### src/rtl/cpu_pkg.sv
// Shared CPU-board definitions: default bus/address widths, RAM depth and
// the programming controller state encoding.
package cpu_pkg;
  localparam int CPU_WIDTH  = 8;
  localparam int CPU_ADDR_W = CPU_WIDTH / 2;
  localparam int RAM_DEPTH  = 16;

  typedef enum logic [2:0] {
    IDLE   = 3'd0,
    ARMED  = 3'd1,
    WRITE  = 3'd2,
    VERIFY = 3'd3,
    INC    = 3'd4
  } prog_state_e;
endpackage

### src/rtl/ram_prog_ctrl_if.sv
// RAM programming bus bundle.
//   prog_mode : level, request programming mode
//   btn_wr    : raw write pushbutton
//   sw        : switch data written to RAM
//   bus       : shared CPU bus (observed only, carries RAM readback)
//   addr, prog_en, wr_en, rd_en : RAM controls
//   busy, done, err             : status
// master = the controller, slave = the board/RAM side.
interface ram_prog_ctrl_if #(
  parameter int WIDTH  = 8,
  parameter int ADDR_W = WIDTH / 2
);
  logic              prog_mode;
  logic              btn_wr;
  logic [WIDTH-1:0]  sw;
  logic [WIDTH-1:0]  bus;
  logic [ADDR_W-1:0] addr;
  logic              prog_en;
  logic              wr_en;
  logic              rd_en;
  logic              busy;
  logic              done;
  logic              err;

  modport master (
    input  prog_mode, btn_wr, sw, bus,
    output addr, prog_en, wr_en, rd_en, busy, done, err
  );

  modport slave (
    output prog_mode, btn_wr, sw, bus,
    input  addr, prog_en, wr_en, rd_en, busy, done, err
  );
endinterface

### src/rtl/btn_sync_edge.sv
// Pushbutton conditioner: 2-flop synchronizer followed by a registered
// rising-edge detector. One press gives one 1-cycle pulse, 3 clocks after
// the raw input rises.
//   clk, rst_n : clock, synchronous active-low reset
//   din        : raw asynchronous button
//   pulse      : single-cycle press strobe
module btn_sync_edge (
  input  logic clk,
  input  logic rst_n,
  input  logic din,
  output logic pulse
);
  // sh[0], sh[1] synchronize; sh[2] holds the previous synchronized level.
  logic [2:0] sh;

  always_ff @(posedge clk) begin
    if (!rst_n) begin
      sh    <= '0;
      pulse <= 1'b0;
    end else begin
      sh    <= {sh[1:0], din};
      pulse <= sh[1] & ~sh[2];
    end
  end
endmodule

### src/rtl/ram_prog_ctrl.sv
// RAM programming controller: each debounced write press stores sw at the
// current address, reads it back over the CPU bus to verify, then advances
// the address (mod 16). done marks a write to the last location, err marks
// any readback mismatch; both are sticky until the next arm.
//   clk, rst_n : clock, synchronous active-low reset
//   p          : ram_prog_ctrl_if master port (see interface header)
module ram_prog_ctrl
  import cpu_pkg::*;
#(
  parameter int WIDTH  = CPU_WIDTH,
  parameter int ADDR_W = WIDTH / 2
) (
  input logic          clk,
  input logic          rst_n,
  ram_prog_ctrl_if.master p
);
  localparam logic [ADDR_W-1:0] LAST_ADDR = ADDR_W'(RAM_DEPTH - 1);

  prog_state_e       state;
  logic              wr_req;
  logic [WIDTH-1:0]  exp_data;
  logic [ADDR_W-1:0] addr_q;
  logic              prog_en_q, wr_en_q, rd_en_q, busy_q, done_q, err_q;

  btn_sync_edge u_btn (
    .clk   (clk),
    .rst_n (rst_n),
    .din   (p.btn_wr),
    .pulse (wr_req)
  );

  // Outputs are registered alongside the state so they change on the same
  // edge as the state they belong to.
  always_ff @(posedge clk) begin
    if (!rst_n) begin
      state     <= IDLE;
      addr_q    <= '0;
      exp_data  <= '0;
      prog_en_q <= 1'b0;
      wr_en_q   <= 1'b0;
      rd_en_q   <= 1'b0;
      busy_q    <= 1'b0;
      done_q    <= 1'b0;
      err_q     <= 1'b0;
    end else begin
      case (state)
        IDLE: begin
          if (p.prog_mode) begin
            state     <= ARMED;
            addr_q    <= '0;
            done_q    <= 1'b0;
            err_q     <= 1'b0;
            prog_en_q <= 1'b1;
          end
        end
        ARMED: begin
          // Leaving programming mode wins over a simultaneous press.
          if (!p.prog_mode) begin
            state     <= IDLE;
            prog_en_q <= 1'b0;
          end else if (wr_req) begin
            state   <= WRITE;
            wr_en_q <= 1'b1;
            busy_q  <= 1'b1;
          end
        end
        WRITE: begin
          exp_data <= p.sw;
          state    <= VERIFY;
          wr_en_q  <= 1'b0;
          rd_en_q  <= 1'b1;
        end
        VERIFY: begin
          if (p.bus != exp_data) err_q <= 1'b1;
          state   <= INC;
          rd_en_q <= 1'b0;
        end
        INC: begin
          addr_q <= addr_q + 1'b1;
          if (addr_q == LAST_ADDR) done_q <= 1'b1;
          busy_q <= 1'b0;
          // A prog_mode drop during the sequence only takes effect here.
          if (p.prog_mode) begin
            state <= ARMED;
          end else begin
            state     <= IDLE;
            prog_en_q <= 1'b0;
          end
        end
        default: begin
          state     <= IDLE;
          prog_en_q <= 1'b0;
          wr_en_q   <= 1'b0;
          rd_en_q   <= 1'b0;
          busy_q    <= 1'b0;
        end
      endcase
    end
  end

  assign p.addr    = addr_q;
  assign p.prog_en = prog_en_q;
  assign p.wr_en   = wr_en_q;
  assign p.rd_en   = rd_en_q;
  assign p.busy    = busy_q;
  assign p.done    = done_q;
  assign p.err     = err_q;
endmodule

### src/flat_wrapper.sv
// flat-port wrapper written by rule: the top's interface ports become plain ports
module ram_prog_ctrl_flat import cpu_pkg::*;
#(
  parameter int WIDTH  = CPU_WIDTH,
  parameter int ADDR_W = WIDTH / 2
)
  (clk, rst_n, p_prog_mode, p_btn_wr, p_sw, p_bus, p_addr, p_prog_en, p_wr_en, p_rd_en, p_busy, p_done, p_err);
  ram_prog_ctrl_if #(.WIDTH(WIDTH), .ADDR_W(ADDR_W)) p_i ();
  input logic clk;
  input logic rst_n;
  input wire logic [$bits(p_i.prog_mode)-1:0] p_prog_mode;
  input wire logic [$bits(p_i.btn_wr)-1:0] p_btn_wr;
  input wire logic [$bits(p_i.sw)-1:0] p_sw;
  input wire logic [$bits(p_i.bus)-1:0] p_bus;
  output wire logic [$bits(p_i.addr)-1:0] p_addr;
  output wire logic [$bits(p_i.prog_en)-1:0] p_prog_en;
  output wire logic [$bits(p_i.wr_en)-1:0] p_wr_en;
  output wire logic [$bits(p_i.rd_en)-1:0] p_rd_en;
  output wire logic [$bits(p_i.busy)-1:0] p_busy;
  output wire logic [$bits(p_i.done)-1:0] p_done;
  output wire logic [$bits(p_i.err)-1:0] p_err;
  assign p_i.prog_mode = p_prog_mode;
  assign p_i.btn_wr = p_btn_wr;
  assign p_i.sw = p_sw;
  assign p_i.bus = p_bus;
  assign p_addr = p_i.addr;
  assign p_prog_en = p_i.prog_en;
  assign p_wr_en = p_i.wr_en;
  assign p_rd_en = p_i.rd_en;
  assign p_busy = p_i.busy;
  assign p_done = p_i.done;
  assign p_err = p_i.err;
  ram_prog_ctrl #(.WIDTH(WIDTH), .ADDR_W(ADDR_W)) u_core (.clk(clk), .rst_n(rst_n), .p(p_i));
endmodule
### config.mk
export PLATFORM = ihp-sg13g2
export DESIGN_NAME = ram_prog_ctrl_flat
export DESIGN_NICKNAME = d
export VERILOG_FILES = /design/src/rtl/cpu_pkg.sv /design/src/rtl/ram_prog_ctrl_if.sv /design/src/rtl/btn_sync_edge.sv /design/src/rtl/ram_prog_ctrl.sv /design/src/flat_wrapper.sv
export SDC_FILE = /design/constraint.sdc
export NUM_CORES = 1
export LEC_CHECK = 0
export BUFFER_PORTS_ARGS = -buffer_cell sg13g2_buf_2
export CORE_MARGIN = 20
export CORE_UTILIZATION = 45
export DETAILED_ROUTE_END_ITERATION = 10
export GPL_TIMING_DRIVEN = 0
export PLACE_DENSITY = 0.8
export REMOVE_ABC_BUFFERS = 1
export SKIP_CTS_REPAIR_TIMING = 1
export SLEW_MARGIN = 30
export SYNTH_ARGS = -nofsm -noshare
export SYNTH_HDL_FRONTEND = slang
export SYNTH_HIERARCHICAL = 1
export SYNTH_SLANG_ARGS = --single-unit
### constraint.sdc
create_clock -name clk -period 1.6 [get_ports clk]
set_input_delay 0.32 -clock clk [delete_from_list [all_inputs] [get_ports clk]]
set_output_delay 0.32 -clock clk [all_outputs]
set_load 0.05 [all_outputs]
==> results of run 1 <==
==> path summary, 6_finish.rpt <==
| path | from | to |
|---|---|---|
| worst max register to register | u_core/state[0] | u_core/exp_data[7] |
| worst min register to register | u_core/u_btn/sh[2] | u_core/u_btn/pulse |
| worst max-delay path | u_core/state[0] | u_core/exp_data[7] |
| worst min-delay path | u_core/u_btn/sh[2] | u_core/u_btn/pulse |
==> flip-flops by register name (all words and copies together), names as in the netlist <==
name                cells
u_core/exp_data         8
u_core/p.addr           4
u_core/p.busy           1
u_core/p.done           1
u_core/p.err            1
u_core/p.prog_en        1
u_core/p.rd_en          1
u_core/p.wr_en          1
u_core/state            3
u_core/u_btn/pulse      1
u_core/u_btn/sh         3
==> cell families (layout without fill, tap and decap cells) <==
family	Yosys count	count (layout)	synth area share, %
multiplexers	1	1	0.788
XOR/XNOR	8	8	5.04
other	2	25	0.630
buffers and inverters	9	48	5.67
flip-flops	25	25	53.2
AND/OR/NAND/NOR	57	57	22.5
AO/OA/AOI/OAI	29	29	12.2
==> through the flow <==
| stage | setup WS, ns | power (mW) | area [um^2] |
|---|---|---|---|
| finish | 0.484 | 1.19 | 2770 |
| global route | 0.392 | 1.23 | 2770 |
| CTS | 0.481 | 1.20 | 2770 |
| detailed placement | 0.498 | 0.947 | 2680 |
| global placement | 0.629 | 0.939 | 2620 |
| floorplan | 0.708 | 0.913 | 2360 |
==> layout make-up <==
type	instances	area (um^2)
inverters	3	16.3
multi-input cells	95	933
tie cells	25	181
flip-flops and latches	25	1220
repair buffers	37	321
clock buffers	5	72.6
clock inverters	3	16.3
fillers	272	2070
==> power groups by stage <==
stage / registers, mW / clock network [mW] / logic [mW]
2_1_floorplan: 0.875 / 0 / 0.0372
3_5_place_dp: 0.868 / 0 / 0.0789
3_3_place_gp: 0.871 / 0 / 0.0679
5_1_grt: 0.855 / 0.286 / 0.0885
6_report: 0.856 / 0.258 / 0.0801
4_1_cts: 0.856 / 0.265 / 0.0792
==> cells in the final DEF (no fill, tap or decap), drive strengths merged <==
cell / n
a22oi: 4
nor2: 6
nor2b: 5
xnor2: 7
dfrbpq: 25
tiehi: 25
xor2: 1
mux2: 1
o21ai: 4
or2: 3
nor3: 4
a21o: 3
nand3: 11
nand2: 14
nand2b: 4
nor4: 2
nand4: 1
and2: 5
buf: 42
or4: 1
and4: 1
a21oi: 18
inv: 6
==> metal layers <==
layer / part of all wire (%) / GRT usage [%] / vias to the layer above
Metal1: - / - / 568
Metal2: 58 / 14.1 / 430
Metal3: 41 / 7.50 / 12
Metal4: 1.1 / 0 / 0
Metal5: 0 / 0 / -
==> key figures, run 1 <==
Finish
  • Area grow syn2layout: 20.1%
  • Fin cells: approximately 190
  • Layout Nets: 212
  • Antenna Cells: 0
  • Share of layout cells above drive strength 1: 20.7%
  • Finished Core Util: ~57%

Synth
  • Yosys top cell area share: 53.2%
  • Unique cell type count in the Yosys netlist: 31
  • Largest cells by area after synthesis: dfrbpq_1 53%, a21oi_1 7.1%, xnor2_1 4.4%
  • #FFs+latches synth: 25
  • Avg Cell Area, Syn: ~18 um^2
  • Yosys warns: 5
  • Most common cell in the netlist: dfrbpq_1
  • Register area share after synthesis: 53.2%
  • Mapped Cells: 131
  • Post-Syn Area: between 2000 and 2500 um^2
  • Synth Flop Type: dfrbpq_1
  • Synth cell count leaders: 25 x dfrbpq_1, 18 x a21oi_1, 13 x nand2_1, 11 x nand3_1, 7 x xnor2_1
  • Synth area leader: dfrbpq_1

Timing
  • Slew @ Worst Pin: around 0.19 ns
  • Hold WS: 0.241 ns
  • Post-route setup TNS: 0 ns
  • RSZ-0062 raised after global routing: no
  • Worst Skew: roughly 0.005 ns
  • Peak Freq: between 800 and 900 MHz
  • Slew Viols, Final: 0
  • Final Critical Period: 1.12 ns
  • Max-slew headroom: between 90 and 100%
  • Max-fanout violation count: 0
  • Setup Viol. Count Final: 0
  • Period Utilization, post-route: between 60 and 70%
  • Final hold violation count: 0

Critical path
  • Crit end category: flip-flop
  • Required time worst endpoint: about 1.7 ns
  • Top delay family on crit path: simple AND/OR/NAND/NOR gates
  • Reg2Reg Depth: 6
  • Reg-to-reg slack, setup: 0.48 ns
  • Critical path arrival: roughly 1.2 ns
  • Ordered cell list for the critical path: buf_1, nor2_2, buf_1, nand2_2, nand2_1, a21oi_1
  • Most used cell, CP: buf_1
  • Critical Path Fanout Max: 8
  • Crit-path max cell delay: 0.22 ns
  • WS Path Type: reg -> reg
  • Number of buffers and inverters on the critical path: 2
  • Startpoint types: flip-flop
  • WP depth: 6
  • Critical-path top delay cell: buf_1

Global routing
  • Remaining Overflow, GRT: 0
  • GRT Util Overall: around 5.2%
  • Initial antenna violation count: 0
  • Largest net degree at the start of global routing: 9
  • First-pass GRT wire length: just under 7000 um
  • Vias in the first global route: between 1000 and 1500

Route
  • Avg WL per Cell: roughly 22 um
  • ANT nets after route: 0
  • Final wirelength: between 4000 and 5000 um
  • DRC viols: 0
  • DR pass1 iterations: 4
  • Metal4 WL: 47 um
  • Vias per cell: 5.23
  • Metal3 WL: 1710 um
  • Detailed Route Iter0 Violations: 42
  • Vias: a little over 1000
  • Metal2 wire length: ~2400 um

Power
  • Peak VDD IR: roughly 2.6 mV
  • Pint: 1.01 mW
  • Clock power share: 21.6%
  • Seq pwr share: 71.7%
  • Psw: about 0.19 mW
  • Pwr Density: between 400 and 500 nW/um^2
  • Net Sw Frac: 15.6%
  • Leakage Power: between 100 and 150 nW
  • Comb power frac: 6.7%

Clocking
  • Clock Sinks: 25
  • Htree depth: 2
  • Reg clk slew, reported paths: 0.05 ns
  • TritonCTS buffer count: 5
  • Root buffer cell: buf_4
  • CTS max path bufs: 2
  • CTS tree: built
  • Skew-Pair Late Insertion Delay: approximately 0.2 ns

Floorplanning
  • N_taps: 0
  • Die area: 12400 um^2
  • Initial Util: between 40% and 50%
  • Die X-Extent: 112 um
  • Core area: roughly 4800 um^2
  • Die H: ~110 um
  • IO Count: 30
  • Core Rows: 18

Placed design
  • Detail Placement HPWL: ~3400 um
  • RePlAce Congestion: around 0.51
  • Placed Cells: 185
  • IO Port Bufs: 29

Hold path
  • WHS Path Cells: 1
  • HP Class: reg -> reg

Flow run
  • # Max-Cap Violations: 0

Outcome
  • Status: finished, final reports clean
(Power assumes the default switching activity.)
==> inputs of run 2 (changes only) <==
==> constraint.sdc (replaced) <==
create_clock -name clk -period 1.1 [get_ports clk]
set_input_delay 0.22 -clock clk [delete_from_list [all_inputs] [get_ports clk]]
set_output_delay 0.22 -clock clk [all_outputs]
set_load 0.05 [all_outputs]
==> key figures, run 2 (synthesis results as in run 1) <==
Route
  • Detailed Route Iter0 Violations: 37
  • DRC viols: 0
  • Vias: between 900 and 1000
  • Avg WL per Cell: about 22 um
  • Vias per cell: about 5.2
  • Final wirelength: between 4000 and 5000 um
  • ANT nets after route: 0
  • DR pass1 iterations: 4

Timing
  • Period Utilization, post-route: 92.9%
  • Final Critical Period: between 1 and 1.5 ns
  • Slew Viols, Final: 0
  • Worst Skew: slightly below 0.006 ns
  • Max-slew headroom: between 90% and 100%
  • Slew @ Worst Pin: 0.191 ns
  • Hold WS: about 0.18 ns
  • Final hold violation count: 0
  • Setup ws final: 0.0786 ns
  • Max-fanout violation count: 0
  • RSZ-0062 raised after global routing: no
  • Setup Viol. Count Final: 0
  • Peak Freq: between 900 and 1000 MHz

Critical path
  • Crit-path max cell delay: around 0.18 ns
  • Reg-to-Reg Start: u_core/state[0]
  • Number of buffers and inverters on the critical path: 2
  • WP depth: 6
  • WS Path Type: reg -> reg
  • Startpoint types: flip-flop
  • Ordered cell list for the critical path: buf_1, nor2_2, buf_4, nand2_2, nand2_1, a21oi_1
  • Required time worst endpoint: 1.18 ns
  • Critical path arrival: ~1.1 ns
  • Critical R2R Capture: u_core/exp_data[7]
  • Reg2Reg Depth: 6
  • Critical Path Fanout Max: 8
  • Critical Path End: u_core/exp_data[7]
  • Crit end category: flip-flop
  • Critical-path top delay cell: dfrbpq_1
  • Worst Setup SP: u_core/state[0]
  • Reg-to-reg slack, setup: 0.08 ns
  • Top delay family on crit path: simple AND/OR/NAND/NOR gates

Hold path
  • HP Class: in -> reg

Clocking
  • Skew-Pair Late Insertion Delay: ~0.20 ns
  • CTS tree: built
  • TritonCTS buffer count: 5
  • Htree depth: 2
  • Root buffer cell: buf_4
  • Clock Sinks: 25
  • Reg clk slew, reported paths: about 0.050 ns
  • CTS max path bufs: 2

Finish
  • Fin cells: roughly 190
  • Area grow syn2layout: 20.4%
  • Register name with the most flops: u_core/exp_data
  • Max reg flops: 8
  • Layout Nets: approximately 210
  • Commonest non-fill, non-tap cell in the layout: buf_2
  • Commonest non-fill, non-tap cells in the layout: 29 x buf_2, 25 x dfrbpq_1, 25 x tiehi, 18 x a21oi_1, 13 x nand2_1
  • Antenna Cells: 0
  • Share of layout cells above drive strength 1: a little over a fifth

Global routing
  • GR Util Metal2: 14.1%
  • Global-route Metal3 utilization: approximately 7.5%
  • Remaining Overflow, GRT: 0
  • Initial antenna violation count: 0
  • Vias in the first global route: around 1100
  • Largest net degree at the start of global routing: 9
  • First-pass GRT wire length: 6880 um
  • GR peak layer: Metal2
  • GRT Util Overall: between 5 and 6%
  • GR Metal4 Demand/Resource: 0%

Floorplanning
  • N_taps: 0
  • Core area: between 4000 and 5000 um^2
  • Die H: roughly 110 um
  • Die X-Extent: 112 um
  • Die area: between 10000 and 15000 um^2
  • IO Count: 30
  • Initial Util: a little under half
  • Core Rows: 18

Power
  • Leakage Power: about 140 nW
  • Pwr Density: roughly 630 nW/um^2
  • Peak VDD IR: 7.70 mV

Placed design
  • IO Port Bufs: 29
  • Pre-CTS setup slack: -0.00228 ns
  • Detail Placement HPWL: between 3000 and 4000 um
  • Placed Cells: approximately 190
  • RePlAce Congestion: between 0.5 and 0.6

Outcome
  • Status: finished, final reports clean

Flow run
  • # Max-Cap Violations: 0
run 2: per-layer routing:
metal | part of all wire (%) | wire [um]
Metal2 | 59 | 2470
Metal3 | 40 | 1680
Metal4 | 0.98 | 41
Metal5 | 0 | 0
run 2: cell type report:
class | instances | area [um^2]
timing repair buffer | 37 | 328
sequential | 25 | 1220
tie | 25 | 181
inverter | 3 | 16.3
clock buffer | 5 | 72.6
multi-input combinational | 95 | 933
fill | 271 | 2060
clock inverter | 3 | 16.3
run 2: per-stage QoR:
step	utilization, %	area (um^2)	total power [mW]	setup TNS (ns)
floorplan	-	2360	1.33	0
global placement	54.2	2620	1.37	0
detailed placement	55.4	2680	1.38	-0.00228
CTS	57.2	2770	1.75	-0.0364
global route	57.4	2770	1.79	0
finish	57.4	2770	1.74	0
run 2: where the power goes:
part           internal (mW)  switching, mW
Combinational         0.0502         0.0679
Clock                  0.176          0.200
Sequential              1.24        0.00450
Total                   1.47          0.273
run 2: worst min path at each step:
stage                             from                 end  slack [ns]  cells after the start
finish                        p_btn_wr  u_core/u_btn/sh[0]        0.18                      2
global route                  p_btn_wr  u_core/u_btn/sh[0]        0.17                      2
CTS                           p_btn_wr  u_core/u_btn/sh[0]        0.17                      2
detailed placement  u_core/u_btn/sh[2]  u_core/u_btn/pulse        0.23                      1
global placement    u_core/u_btn/sh[2]  u_core/u_btn/pulse        0.23                      1
floorplan           u_core/u_btn/sh[2]  u_core/u_btn/pulse        0.22                      1
run 2: worst register-to-register path, stage by stage, from the launching register on:
cell      delay (ns)
dfrbpq_1        0.18
buf_1           0.14
nor2_2          0.15
buf_4           0.16
nand2_2         0.12
nand2_1         0.09
a21oi_1         0.07
